[src/rtl/uart_pkg.sv]
// Shared UART definitions: receiver FSM states, divider floor and frame defaults
// for the RX controller and a future TX controller.
package uart_pkg;

    typedef enum logic [2:0] {
        IDLE,
        START,
        DATA,
        STOP,
        BREAK
    } rx_state_e;

    localparam logic [15:0] MinDivider    = 16'd2;
    localparam int unsigned DefOverSample = 8;
    localparam int unsigned DefDataBits   = 8;

    function automatic logic [15:0] clamp_divider(input logic [15:0] div);
        return (div < MinDivider) ? MinDivider : div;
    endfunction

endpackage

[src/rtl/uart_sync2.sv]
// Two-flop synchronizer with a configurable reset value, for asynchronous
// serial-side inputs such as RX and CTS.
module uart_sync2 #(
    parameter logic ResetVal = 1'b1
) (
    input  logic i_clk,
    input  logic i_rst,
    input  logic i_d,
    output logic o_q
);

    logic meta_q;
    logic sync_q;

    always_ff @(posedge i_clk or posedge i_rst) begin
        if (i_rst) begin
            meta_q <= ResetVal;
            sync_q <= ResetVal;
        end else begin
            meta_q <= i_d;
            sync_q <= meta_q;
        end
    end

    assign o_q = sync_q;

endmodule

[src/rtl/uart_rx_ctrl.sv]
// UART receive controller: drives the baud prescaler, oversamples the RX line
// and hands completed bytes to the consumer over a valid/ready holding register.
module uart_rx_ctrl
    import uart_pkg::*;
#(
    parameter int unsigned OverSample     = DefOverSample,
    parameter int unsigned DataBits       = DefDataBits,
    parameter logic [15:0] DefaultDivider = 16'd16
) (
    input  logic                i_clk,
    input  logic                i_rst,
    input  logic                i_en,
    input  logic [15:0]         i_divider,
    input  logic                i_rx,
    input  logic                i_presc_strobe,
    output logic                o_presc_en,
    output logic [15:0]         o_presc_scaler,
    output logic [DataBits-1:0] o_data,
    output logic                o_valid,
    input  logic                i_ready,
    output logic                o_frame_err,
    output logic                o_overrun,
    output logic                o_busy
);

    localparam int unsigned TickW = $clog2(OverSample);
    localparam int unsigned BitW  = $clog2(DataBits + 1);

    localparam logic [TickW-1:0] TickMid  = TickW'(OverSample / 2 - 1);
    localparam logic [TickW-1:0] TickLast = TickW'(OverSample - 1);
    localparam logic [BitW-1:0]  BitLast  = BitW'(DataBits - 1);

    rx_state_e             state_q, state_d;
    logic [TickW-1:0]      tick_cnt_q, tick_cnt_d;
    logic [BitW-1:0]       bit_cnt_q, bit_cnt_d;
    logic [DataBits-1:0]   shreg_q, shreg_d;
    logic                  presc_en_q;
    logic [15:0]           scaler_q;
    logic [DataBits-1:0]   data_q;
    logic                  valid_q;
    logic                  frame_err_q, frame_err_d;
    logic                  overrun_q;
    logic                  deliver;
    logic                  rx_s;
    logic                  tick;

    uart_sync2 #(.ResetVal(1'b1)) u_rx_sync (
        .i_clk (i_clk),
        .i_rst (i_rst),
        .i_d   (i_rx),
        .o_q   (rx_s)
    );

    // A disabled prescaler freezes with its strobe possibly stuck high.
    assign tick = i_presc_strobe & presc_en_q;

    always_comb begin
        state_d     = state_q;
        tick_cnt_d  = tick_cnt_q;
        bit_cnt_d   = bit_cnt_q;
        shreg_d     = shreg_q;
        deliver     = 1'b0;
        frame_err_d = 1'b0;

        case (state_q)
            IDLE: begin
                if (!rx_s) begin
                    state_d    = START;
                    tick_cnt_d = '0;
                end
            end
            START: begin
                if (tick) begin
                    tick_cnt_d = tick_cnt_q + TickW'(1);
                    if (tick_cnt_q == TickMid) begin
                        if (rx_s) begin
                            state_d = IDLE;
                        end else begin
                            state_d    = DATA;
                            tick_cnt_d = '0;
                            bit_cnt_d  = '0;
                        end
                    end
                end
            end
            DATA: begin
                if (tick) begin
                    tick_cnt_d = tick_cnt_q + TickW'(1);
                    if (tick_cnt_q == TickLast) begin
                        shreg_d   = {rx_s, shreg_q[DataBits-1:1]};
                        bit_cnt_d = bit_cnt_q + BitW'(1);
                        if (bit_cnt_q == BitLast) begin
                            state_d = STOP;
                        end
                    end
                end
            end
            STOP: begin
                if (tick) begin
                    tick_cnt_d = tick_cnt_q + TickW'(1);
                    if (tick_cnt_q == TickLast) begin
                        if (rx_s) begin
                            deliver = 1'b1;
                            state_d = IDLE;
                        end else begin
                            frame_err_d = 1'b1;
                            state_d     = BREAK;
                        end
                    end
                end
            end
            BREAK: begin
                if (rx_s) begin
                    state_d = IDLE;
                end
            end
            default: state_d = IDLE;
        endcase

        // Disabling abandons any partial frame silently.
        if (!i_en) begin
            state_d     = IDLE;
            deliver     = 1'b0;
            frame_err_d = 1'b0;
        end
    end

    always_ff @(posedge i_clk or posedge i_rst) begin
        if (i_rst) begin
            state_q    <= IDLE;
            tick_cnt_q <= '0;
            bit_cnt_q  <= '0;
            shreg_q    <= '0;
        end else begin
            state_q    <= state_d;
            tick_cnt_q <= tick_cnt_d;
            bit_cnt_q  <= bit_cnt_d;
            shreg_q    <= shreg_d;
        end
    end

    always_ff @(posedge i_clk or posedge i_rst) begin
        if (i_rst) begin
            presc_en_q  <= 1'b0;
            scaler_q    <= DefaultDivider;
            data_q      <= '0;
            valid_q     <= 1'b0;
            frame_err_q <= 1'b0;
            overrun_q   <= 1'b0;
        end else begin
            presc_en_q  <= i_en;
            frame_err_q <= frame_err_d;
            overrun_q   <= deliver & valid_q & ~i_ready;
            if (state_q == IDLE) begin
                scaler_q <= clamp_divider(i_divider);
            end
            // An accept in the delivery cycle frees the slot for the new byte.
            if (deliver && (!valid_q || i_ready)) begin
                data_q  <= shreg_q;
                valid_q <= 1'b1;
            end else if (valid_q && i_ready) begin
                valid_q <= 1'b0;
            end
        end
    end

    assign o_presc_en     = presc_en_q;
    assign o_presc_scaler = scaler_q;
    assign o_data         = data_q;
    assign o_valid        = valid_q;
    assign o_frame_err    = frame_err_q;
    assign o_overrun      = overrun_q;
    assign o_busy         = (state_q != IDLE);

endmodule

[config.mk]
export PLATFORM = ihp-sg13g2
export DESIGN_NAME = uart_rx_ctrl
export DESIGN_NICKNAME = d
export VERILOG_FILES = /design/src/rtl/uart_pkg.sv /design/src/rtl/uart_sync2.sv /design/src/rtl/uart_rx_ctrl.sv
export SDC_FILE = /design/constraint.sdc
export NUM_CORES = 1
export LEC_CHECK = 0
export BUFFER_PORTS_ARGS = -buffer_cell sg13g2_buf_2
export CAP_MARGIN = 20
export CORE_MARGIN = 17
export CORE_UTILIZATION = 28
export CTS_BUF_LIST = sg13g2_buf_4
export DETAILED_ROUTE_END_ITERATION = 7
export GPL_ROUTABILITY_DRIVEN = 0
export PLACE_DENSITY = 0.57
export SLEW_MARGIN = 30
export SYNTH_ARGS = -nofsm -noshare
export SYNTH_HDL_FRONTEND = slang
export SYNTH_SLANG_ARGS = --single-unit
[constraint.sdc]
create_clock -name i_clk -period 3.3 [get_ports i_clk]
set_clock_uncertainty 0.05 [all_clocks]
set_input_delay 0.66 -clock i_clk [delete_from_list [all_inputs] [get_ports i_clk]]
set_output_delay 0.66 -clock i_clk [all_outputs]
set_load 0.01 [all_outputs]
==> results of run 1 <==
==> path summary, 6_finish.rpt <==
check / start / to / cells past startpoint
max: state_q[1] / o_busy / 3
min: u_rx_sync.meta_q / u_rx_sync.o_q / 0
max reg2reg: state_q[1] / shreg_q[3] / 5
min reg2reg: u_rx_sync.meta_q / u_rx_sync.o_q / 0
max in group asynchronous: i_rst / u_rx_sync.o_q / 4
min in group asynchronous: i_rst / o_presc_scaler[9] / 2
==> worst max-delay path: cells and delay by family, from the launching register on <==
kind	cells	cell delay [ns]
buffers and inverters	2	0.34
DFF	1	0.24
and+or+nand+nor	1	0.33
==> sequential cells by signal, indices dropped and copies added (netlist names) <==
| register | flops |
|---|---|
| o_overrun | 1 |
| tick_cnt_q | 3 |
| o_presc_scaler | 16 |
| o_data | 8 |
| u_rx_sync.o_q | 1 |
| state_q | 3 |
| o_presc_en | 1 |
| o_valid | 1 |
| u_rx_sync.meta_q | 1 |
| bit_cnt_q | 4 |
| o_frame_err | 1 |
| shreg_q | 8 |
==> power by group <==
group	internal, W	switching, W
logic	0.000100	0.0000911
registers	0.000870	0.0000305
clock network	0.000100	0.000118
total	0.00107	0.000240
==> layout make-up <==
type	count	area, um2
clock buffer	9	131
sequential	48	2350
fill	845	8820
inverter	9	49.0
multi-input combinational	115	1390
timing repair buffer	62	541
==> cell usage in the layout (no fill, tap or decap) <==
cell type        count
sg13g2_buf_2        50
sg13g2_dfrbpq_1     48
sg13g2_mux2_1       31
sg13g2_nand2_1      12
sg13g2_buf_1        12
sg13g2_o21ai_1      10
sg13g2_inv_1         9
sg13g2_buf_4         9
sg13g2_nor2_1        8
sg13g2_nor3_1        6
sg13g2_nand2b_1      6
sg13g2_and2_1        6
sg13g2_a21oi_1       4
sg13g2_nand3_1       3
sg13g2_nor2b_1       3
sg13g2_a221oi_1      3
sg13g2_nand3b_1      3
sg13g2_or4_1         3
sg13g2_a22oi_1       3
sg13g2_nor4_1        3
sg13g2_nand4_1       2
sg13g2_nand2_2       2
sg13g2_xnor2_1       2
sg13g2_mux2_2        1
sg13g2_xor2_1        1
sg13g2_and4_1        1
sg13g2_a21o_1        1
sg13g2_or2_1         1
==> logic make-up (layout without fill, tap and decap cells) <==
logic type,count (synthesis),after routing,synth area share
buf+inv,15,80,0.0351
xor+xnor,3,3,0.0112
compound gates,21,21,0.0557
simple gates,59,59,0.141
mux,32,32,0.150
flops,48,48,0.607
==> metrics by stage <==
step	area, um2	utilization
final	4460	0.336
after global routing	4460	0.336
after CTS	4460	0.336
after detailed placement	4330	0.326
after global placement	4330	0.326
after floorplan	3870	-
==> synthesized netlist by cell type (all sizes together), types with 4 or more instances <==
| library cell | number | area share |
|---|---|---|
| a21oi | 4 | 0.0094 |
| and2 | 6 | 0.014 |
| buf | 6 | 0.022 |
| dfrbpq | 48 | 0.61 |
| inv | 9 | 0.013 |
| mux2 | 32 | 0.15 |
| nand2 | 14 | 0.028 |
| nand2b | 6 | 0.014 |
| nor2 | 8 | 0.015 |
| nor3 | 6 | 0.014 |
| o21ai | 10 | 0.023 |
==> per-layer routing <==
layer   part of all wire  wire [um]  vias up
Metal5                 0          0        -
Metal4            0.0064         42        0
Metal3              0.46       3020       11
Metal2              0.53       3500      633
Metal1                 -          -      796
==> results.tsv, run 1 <==
stage	metric	value	unit
run_status	result of the run	finished, final reports clean	
detailed_routing	DR vias/cell	5.93	
detailed_routing	Wirelength per Cell	27.0	um
clock_tree	later-pin clock latency in the skew report	0.23	ns
synthesis	Mapped Cells	178	
detailed_routing	detailed router's first-iteration violation count	60	
global_routing	most utilized layer in the global route result	Metal2	
critical_path	Worst path slowest cell	sg13g2_nor3_1	
final_layout	fraction of layout cells with a size suffix above 1	0.255	
critical_path	Data required, critical path	2.59	ns
global_routing	vias in the first global route	1549	
global_routing	antenna violations before repair	0	
clock_tree	post-CTS sizing	0	
sta	sum of negative setup slack	0	ns
floorplan	CORE AREA	13300	um2
clock_tree	number of buffers created by CTS	9	
floorplan	num tapcells	0	
power_and_ir_drop	cell area power density	294	nW/um2
critical_path	peak fanout along the critical path	7	
critical_path	crit start category	flop	
clock_tree	number of buffers inserted by hold repair at cts	0	
synthesis	post-synthesis net count	200	
sta	remaining max-slew budget at the tightest pin	0.858	
clock_tree	clock root buffer	sg13g2_buf_4	
synthesis	netlist area before placement	3870	um2
global_routing	GR Util Metal2	0.0962	
global_routing	fraction of Metal3 tracks used by global routing	0.0701	
sta	Post-Route Hold Slack	0.146	ns
place	Cell Count Post-Placement	234	
worst_hold_path	Hold/Removal Path Class	reg2reg	
final_layout	final std cells w/o fill	243	
final_layout	Area growth, synth to finish	15.1	%
critical_path	critical-path cell list	nor3_1, inv_1, buf_2	
synthesis	sequential-to-total area share from yosys stat	0.607	
power_and_ir_drop	total power	0.00131	W
synthesis	number of synthesized register bits	48	
sta	final count of negative-setup-slack endpoints	0	
sta	upper clock frequency limit	540	MHz
sta	worst setup margin	1.45	ns
sta	max-slew violation count	0	
detailed_routing	drt drc	0	
synthesis	Ys Warns	1	
sta	portion of the clock cycle consumed by the worst path in the final layout	0.562	
floorplan	ports placed on the boundary	51	
global_routing	Metal4 usage	0	
clock_tree	buffers inserted during post-CTS setup optimization	0	
place	port buffer count	50	
detailed_routing	antenna-violating nets left	0	
global_routing	first-pass GRT wire length	10400	um
clock_tree	clk buf depth	2	
synthesis	number of unique standard cell types used by synthesis	29	
clock_tree	TritonCTS sink count	48	
place	HPWL after DPL	5170	um
job	number of violations of the max-capacitance limit	0	
detailed_routing	routed wire length	6560	um
sta	Tmin final	1.85	ns
final_layout	number of nets in the layout	267	
critical_path	endpoint kind of the worst setup timing path	output port	
clock_tree	clock input transition at the sequential cells of the worst setup and hold paths	0.05	ns
critical_path	peak per-stage delay on the critical path	0.33	ns
synthesis	average footprint of a synthesized cell	21.8	um2
detailed_routing	number of detailed-routing iterations run before antenna repair	4	
synthesis	dominant register cell in the synthesized netlist	sg13g2_dfrbpq_1	
clock_tree	maximum level of the CTS H-tree	3	
clock_tree	CTS tree	done	
global_routing	total global routing track utilization	0.0409	
global_routing	Overflow after GRT	0	
detailed_routing	Vias	1440	
floorplan	DIE AREA	23000	um2
sta	max-fanout violation count	0	
sta	transition time at the pin with the least slew margin	0.355	ns
floorplan	die width	152	um
floorplan	starting density of the core	0.292	
critical_path	kind of critical path	reg2out	
power_and_ir_drop	peak supply drop	1.69	mV
global_routing	pin count of the biggest net entering global routing	9	
floorplan	DIE HEIGHT	152	um
critical_path	register-to-register setup slack	1.83	ns
floorplan	FP Rows	30	
final_layout	number of antenna repair diodes	0	
place	pre-CTS setup slack	1.51	ns
sta	unrepaired setup endpoints after global routing	false	
critical_path	critical path arrival	1.14	ns
power_and_ir_drop	standby leakage power	574	nW
sta	count of endpoints failing hold in the final timing report	0	
(Power assumes the default switching activity.)
==> inputs of run 2 (changes only) <==
--- a/config.mk
+++ b/config.mk
@@ -5,6 +5,7 @@
 export SDC_FILE = /design/constraint.sdc
 export NUM_CORES = 1
 export LEC_CHECK = 0
+export ABC_AREA = 1
 export BUFFER_PORTS_ARGS = -buffer_cell sg13g2_buf_2
 export CAP_MARGIN = 20
 export CORE_MARGIN = 17
==> constraint.sdc (replaced) <==
create_clock -name i_clk -period 1.9 [get_ports i_clk]
set_clock_uncertainty 0.05 [all_clocks]
set_input_delay 0.38 -clock i_clk [delete_from_list [all_inputs] [get_ports i_clk]]
set_output_delay 0.38 -clock i_clk [all_outputs]
set_load 0.01 [all_outputs]
==> results.tsv, run 2 <==
stage	metric	value	unit	change
clock_tree	TritonCTS sink count	48		unchanged
synthesis	number of synthesized register bits	48		unchanged
place	HPWL after DPL	5430	um	+4.9%
detailed_routing	DR vias/cell	5.32		-10%
worst_hold_path	Hold/Removal Path Class	reg2reg		
critical_path	peak fanout along the critical path	8		+1
floorplan	num tapcells	0		unchanged
critical_path	Data required, critical path	1.97	ns	-0.62 ns
sta	portion of the clock cycle consumed by the worst path in the final layout	0.661		
floorplan	DIE HEIGHT	153	um	+0.73%
synthesis	top cell type by total area after synthesis	sg13g2_dfrbpq_1		
synthesis	average footprint of a synthesized cell	15.8	um2	-27%
synthesis	dominant register cell in the synthesized netlist	sg13g2_dfrbpq_1		
critical_path	logic depth of the worst register-to-register path	8		+3
critical_path	capture point of the worst path	state_q[0]		
place	pre-CTS setup slack	0.586	ns	-0.921 ns
sta	worst setup margin	0.643	ns	-0.803 ns
power_and_ir_drop	cell area power density	588	nW/um2	+100%
place	port buffer count	50		unchanged
critical_path	crit start category	flop		
clock_tree	later-pin clock latency in the skew report	0.23	ns	about the same
final_layout	fillers	903		+6.9%
detailed_routing	drt drc	0		unchanged
global_routing	vias in the first global route	1840		+19%
clock_tree	number of buffers inserted by hold repair at cts	0		unchanged
clock_tree	number of buffers created by CTS	9		unchanged
final_layout	Area growth, synth to finish	17.0	%	
critical_path	register-to-register setup slack	0.64	ns	-1.19 ns
critical_path	first element of the critical path	state_q[2]		
critical_path	kind of critical path	reg2reg		
final_layout	fraction of layout cells with a size suffix above 1	0.212		-0.0433
synthesis	number of unique standard cell types used by synthesis	23		-21%
final_layout	commonest cells after routing, fill and taps aside	sg13g2_nand2_1 (59), sg13g2_buf_2 (50), sg13g2_dfrbpq_1 (48), sg13g2_inv_1 (39), sg13g2_o21ai_1 (32)		
floorplan	die width	153	um	+0.73%
global_routing	pin count of the biggest net entering global routing	9		unchanged
synthesis	dominant cell by count in the synthesized netlist	sg13g2_nand2_1		
detailed_routing	number of detailed-routing iterations run before antenna repair	4		unchanged
sta	unrepaired setup endpoints after global routing	false		
sta	sum of negative setup slack	0	ns	unchanged
floorplan	FP Rows	30		unchanged
global_routing	first-pass GRT wire length	11100	um	+6.7%
synthesis	netlist area before placement	3950	um2	+1.9%
detailed_routing	routed wire length	6650	um	+1.3%
final_layout	most common cell after layout, fill and taps aside	sg13g2_nand2_1		
synthesis	leading post-synthesis cells by instance count	sg13g2_nand2_1 (59), sg13g2_dfrbpq_1 (48), sg13g2_inv_1 (39), sg13g2_o21ai_1 (32), sg13g2_nor2_1 (28)		
sta	remaining max-slew budget at the tightest pin	0.900		+0.0419
critical_path	R2R Path Start	state_q[2]		
floorplan	DIE AREA	23300	um2	+1.5%
sta	max-slew violation count	0		unchanged
floorplan	starting density of the core	0.295		+0.00305
sta	upper clock frequency limit	796	MHz	
clock_tree	post-CTS sizing	0		unchanged
global_routing	antenna violations before repair	0		unchanged
clock_tree	maximum level of the CTS H-tree	3		unchanged
clock_tree	buffers inserted during post-CTS setup optimization	0		unchanged
detailed_routing	Vias	1709		+19%
sta	max-fanout violation count	0		unchanged
synthesis	post-synthesis net count	272		+36%
critical_path	critical register-to-register path endpoint	state_q[0]		
sta	final count of negative-setup-slack endpoints	0		unchanged
critical_path	critical path arrival	1.33	ns	+0.19 ns
synthesis	Mapped Cells	250		+40%
detailed_routing	antenna-violating nets left	0		unchanged
synthesis	top cell type's share of synthesized area	0.596		-0.0112
clock_tree	clock input transition at the sequential cells of the worst setup and hold paths	0.05	ns	about the same
power_and_ir_drop	standby leakage power	562	nW	-2.1%
sta	count of endpoints failing hold in the final timing report	0		unchanged
power_and_ir_drop	peak supply drop	7.41	mV	+340%
final_layout	max FFs per register	16		unchanged
clock_tree	clk buf depth	2		unchanged
final_layout	number of antenna repair diodes	0		unchanged
global_routing	total global routing track utilization	0.0420		+0.00113
detailed_routing	Wirelength per Cell	20.7	um	-23%
synthesis	ranking of synthesized cells by area	sg13g2_dfrbpq_1 (60%), sg13g2_nand2_1 (11%), sg13g2_o21ai_1 (7.4%), sg13g2_inv_1 (5.4%), sg13g2_nor2_1 (5.1%)		
synthesis	Ys Warns	1		unchanged
final_layout	number of nets in the layout	345		+29%
clock_tree	clock root buffer	sg13g2_buf_4		
job	number of violations of the max-capacitance limit	0		unchanged
sta	transition time at the pin with the least slew margin	0.250	ns	-0.105 ns
clock_tree	CTS tree	done		
synthesis	sequential-to-total area share from yosys stat	0.596		-0.0112
floorplan	CORE AREA	13400	um2	+0.82%
floorplan	ports placed on the boundary	51		unchanged
detailed_routing	detailed router's first-iteration violation count	40		-33%
global_routing	Overflow after GRT	0		unchanged
critical_path	endpoint kind of the worst setup timing path	flop		
sta	Tmin final	1.26	ns	
run_status	result of the run	finished, final reports clean		
[run 2: cell count changes after synthesis, moves of 20 or more]
cell            before  now
sg13g2_nand2_1      12   59
sg13g2_inv_1         9   39
sg13g2_mux2_1       31    2
sg13g2_o21ai_1      10   32
sg13g2_nor2_1        8   28
[run 2: how the worst min path moves through the flow]
stage / start / endpoint / slack, ns / cells after the start
2_1_floorplan: u_rx_sync.meta_q / u_rx_sync.o_q / 0.13 / 0
3_3_place_gp: u_rx_sync.meta_q / u_rx_sync.o_q / 0.13 / 0
3_5_place_dp: u_rx_sync.meta_q / u_rx_sync.o_q / 0.14 / 0
4_1_cts: u_rx_sync.meta_q / u_rx_sync.o_q / 0.14 / 0
5_1_grt: u_rx_sync.meta_q / u_rx_sync.o_q / 0.15 / 0
6_report: u_rx_sync.meta_q / u_rx_sync.o_q / 0.14 / 0
[run 2: final cells by class]
cell class	count	area (um2)	area share
inverter	40	223	0.0483
timing repair buffer	67	593	0.129
sequential	48	2350	0.509
clock buffer	9	131	0.0283
multi-input combinational	157	1320	0.285
[run 2: cells by family (layout without fill, tap and decap cells)]
| logic type | count (synthesis) | count (layout) | synth area share |
|---|---|---|---|
| buffers and inverters | 45 | 116 | 0.0703 |
| AOI/OAI and AO/OA | 38 | 38 | 0.0887 |
| muxes | 2 | 2 | 0.00920 |
| DFF | 48 | 48 | 0.596 |
| and+or+nand+nor | 117 | 117 | 0.236 |
[run 2: worst max-delay path: stages, from the launching register on]
cell,delay [ns]
sg13g2_dfrbpq_1,0.28
sg13g2_nor2_1,0.10
sg13g2_nand2_2,0.05
sg13g2_buf_1,0.16
sg13g2_nor2_1,0.09
sg13g2_nand3b_1,0.11
sg13g2_nor2_1,0.15
sg13g2_nand3_1,0.10
sg13g2_nand2_1,0.05
[run 2: per-stage QoR]
| step | total power, W | hold slack [ns] | instances | instance area (um2) | utilization |
|---|---|---|---|---|---|
| finish | 0.00272 | 0.138 | 321 | 4620 | 0.345 |
| floorplan | 0.00211 | 0.134 | 250 | 3950 | - |
| global placement | 0.00237 | 0.135 | 312 | 4490 | 0.335 |
| CTS | 0.00275 | 0.141 | 321 | 4620 | 0.345 |
| global route | 0.00287 | 0.147 | 321 | 4620 | 0.345 |
| detailed placement | 0.00237 | 0.136 | 312 | 4490 | 0.335 |
[run 2: power breakdown]
part	internal [W]	switching, W
Combinational	0.000245	0.000340
Clock	0.000174	0.000203
Sequential	0.00167	0.0000886
[run 2: per-layer routing]
metal | track usage | up-vias | routed length (um)
Metal1 | - | 971 | -
Metal3 | 0.0751 | 7 | 3210
Metal2 | 0.0949 | 731 | 3420
Metal4 | 0 | 0 | 23
Metal5 | 0 | - | 0
==> inputs of run 3 (changes only) <==
--- a/config.mk
+++ b/config.mk
@@ -13,7 +13,7 @@
 export CTS_BUF_LIST = sg13g2_buf_4
 export DETAILED_ROUTE_END_ITERATION = 7
 export GPL_ROUTABILITY_DRIVEN = 0
-export PLACE_DENSITY = 0.57
+export PLACE_DENSITY = 0.59
 export SLEW_MARGIN = 30
 export SYNTH_ARGS = -nofsm -noshare
 export SYNTH_HDL_FRONTEND = slang
==> constraint.sdc (replaced) <==
create_clock -name i_clk -period 1.1 [get_ports i_clk]
set_clock_uncertainty 0.05 [all_clocks]
set_input_delay 0.22 -clock i_clk [delete_from_list [all_inputs] [get_ports i_clk]]
set_output_delay 0.22 -clock i_clk [all_outputs]
set_load 0.01 [all_outputs]
==> results.tsv, run 3 (same netlist as run 2, synthesis figures left out) <==
stage	metric	value	unit	change
global_routing	Overflow after GRT	0		unchanged
run_status	failing checks	setup timing		
critical_path	crit start category	flop		
floorplan	ports placed on the boundary	51		unchanged
global_routing	vias in the first global route	1925		+4.6%
power_and_ir_drop	combinational group share of total power	0.246		+0.031
critical_path	kind of critical path	reg2reg		
final_layout	number of nets in the layout	374		+8.4%
final_layout	area of combinational cells with multiple inputs	1360	um2	+3.4%
floorplan	starting density of the core	0.295		unchanged
clock_tree	later-pin clock latency in the skew report	0.23	ns	about the same
power_and_ir_drop	cell area power density	981	nW/um2	+67%
floorplan	CORE AREA	13400	um2	unchanged
floorplan	die width	153	um	unchanged
global_routing	fraction of Metal3 tracks used by global routing	0.0711		-0.00401
detailed_routing	routed wire length	7220	um	+8.6%
power_and_ir_drop	internal power component	0.00372	W	+79%
sta	remaining max-slew budget at the tightest pin	0.909		+0.00834
power_and_ir_drop	share of total power in sequential cells	0.620		-0.026
clock_tree	number of buffers inserted by hold repair at cts	0		unchanged
power_and_ir_drop	fraction of power consumed by the clock network	0.135		-0.004
final_layout	max FFs per register	16		unchanged
final_layout	commonest cells after routing, fill and taps aside	sg13g2_nand2_1 (55), sg13g2_buf_2 (55), sg13g2_dfrbpq_1 (45), sg13g2_inv_1 (37)		
floorplan	DIE HEIGHT	153	um	unchanged
detailed_routing	number of detailed-routing iterations run before antenna repair	4		unchanged
global_routing	GR Util Metal2	0.105		+0.0106
detailed_routing	Vias	1814		+6.1%
job	number of violations of the max-capacitance limit	0		unchanged
global_routing	pin count of the biggest net entering global routing	9		unchanged
clock_tree	clock input transition at the sequential cells of the worst setup and hold paths	0.05	ns	about the same
power_and_ir_drop	total power	0.00488	W	+80%
sta	sum of negative setup slack	-0.00976	ns	-0.00976 ns
power_and_ir_drop	standby leakage power	545	nW	-3.0%
floorplan	num tapcells	0		unchanged
global_routing	most utilized layer in the global route result	Metal2		
power_and_ir_drop	Sw Share	0.237		+0.00477
detailed_routing	antenna-violating nets left	0		unchanged
run_status	result of the run	finished with violations		
clock_tree	number of buffers created by CTS	9		unchanged
sta	Post-Route Hold Slack	0.0465	ns	-0.0919 ns
final_layout	number of antenna repair diodes	0		unchanged
detailed_routing	detailed router's first-iteration violation count	98		+150%
global_routing	antenna violations before repair	0		unchanged
critical_path	endpoint kind of the worst setup timing path	flop		
place	Cell Count Post-Placement	328		+5.1%
detailed_routing	DR vias/cell	5.18		-2.7%
sta	Tmin final	1.11	ns	-0.147 ns
clock_tree	CTS tree	done		
sta	worst setup margin	-0.00976	ns	-0.653 ns
detailed_routing	drt drc	0		unchanged
place	port buffer count	50		unchanged
place	HPWL after DPL	5590	um	+3.1%
worst_hold_path	Hold/Removal Path Class	in2reg		
final_layout	fraction of layout cells with a size suffix above 1	0.280		+0.0682
sta	max-slew violation count	0		unchanged
power_and_ir_drop	Psw	0.00116	W	+83%
clock_tree	clk buf depth	2		unchanged
detailed_routing	Wirelength per Cell	20.6	um	-0.38%
critical_path	critical path arrival	1.16	ns	-0.17 ns
sta	portion of the clock cycle consumed by the worst path in the final layout	1.01		+0.347
sta	max-fanout violation count	0		unchanged
global_routing	Metal4 usage	0.00176		+0.00176
sta	final count of negative-setup-slack endpoints	1		+1
power_and_ir_drop	peak supply drop	13.2	mV	+78%
critical_path	peak fanout along the critical path	7		-1
clock_tree	maximum level of the CTS H-tree	3		unchanged
sta	upper clock frequency limit	901	MHz	+13%
final_layout	final std cells w/o fill	350		+9.0%
clock_tree	TritonCTS sink count	48		unchanged
final_layout	fillers	877		-2.9%
global_routing	first-pass GRT wire length	11500	um	+4.2%
floorplan	FP Rows	30		unchanged
sta	unrepaired setup endpoints after global routing	true		
sta	count of endpoints failing hold in the final timing report	0		unchanged
floorplan	DIE AREA	23300	um2	unchanged
final_layout	Area growth, synth to finish	26.1	%	
critical_path	Data required, critical path	1.15	ns	-0.82 ns
sta	transition time at the pin with the least slew margin	0.229	ns	-0.0209 ns
final_layout	register cell area after layout	2360	um2	+0.23%
global_routing	total global routing track utilization	0.0435		+0.00153
clock_tree	clock root buffer	sg13g2_buf_4		
## run 3: cell types whose count changed in the layout (fill, tap and decap cells not counted), moves of 4 or more
cell	delta
sg13g2_buf_2	+5
sg13g2_buf_1	+16
sg13g2_nand2_2	+4
sg13g2_nor2_1	-6
sg13g2_nor2_2	+6
sg13g2_buf_4	+5
sg13g2_nand2_1	-4
## run 3: metal layers
layer	vias to the layer above	wire length (um)
Metal3	32	3150
Metal1	1023	-
Metal5	-	0
Metal4	0	196
Metal2	759	3870
## run 3: what timing repair did
action / CTS / global route
setup buffers: 5 / 8
pin swaps: 1 / 4
setup endpoints to repair: 10 / 27
resized for setup: 8 / 13
## run 3: worst paths after layout
path	endpoint	startpoint	depth (start not counted)	slack (ns)
min in group asynchronous	shreg_q[5]	i_rst	2	0.22
max reg2reg	o_data[3]	state_q[2]	9	-0.01
min reg2reg	u_rx_sync.o_q	u_rx_sync.meta_q	0	0.14
min	u_rx_sync.meta_q	i_rx	2	0.05
max	o_data[3]	state_q[2]	9	-0.01
max in group asynchronous	bit_cnt_q[2]	i_rst	3	0.49
## run 3: layout make-up
class | instances | area share
sequential | 48 | 0.474
multi-input combinational | 157 | 0.274
timing repair buffer | 96 | 0.181
inverter | 40 | 0.0456
clock buffer | 9 | 0.0263
## run 3: through the flow
stage	util	instance area, um2	worst slack (ns)
final	0.372	4980	-0.00976
after detailed placement	0.348	4660	-0.0427
after CTS	0.363	4860	0.00220
after global placement	0.348	4660	-0.00403
after floorplan	-	3950	0.0512
after global routing	0.372	4980	-0.0921
## run 3: critical path, stage by stage, from the launching register on
cell	delay, ns
sg13g2_dfrbpq_2	0.23
sg13g2_inv_4	0.03
sg13g2_nand3_1	0.11
sg13g2_inv_2	0.07
sg13g2_nand2_2	0.06
sg13g2_nor2_2	0.05
sg13g2_and2_2	0.11
sg13g2_nand2_2	0.08
sg13g2_buf_8	0.10
sg13g2_o21ai_1	0.09
## run 3: power by group through the flow
stage | combinational [W] | clock [W] | sequential (W)
2_1_floorplan | 0.000568 | 0 | 0.00308
3_3_place_gp | 0.00109 | 0 | 0.00306
3_5_place_dp | 0.00110 | 0 | 0.00306
4_1_cts | 0.00114 | 0.000683 | 0.00303
5_1_grt | 0.00136 | 0.000740 | 0.00306
6_report | 0.00120 | 0.000657 | 0.00302
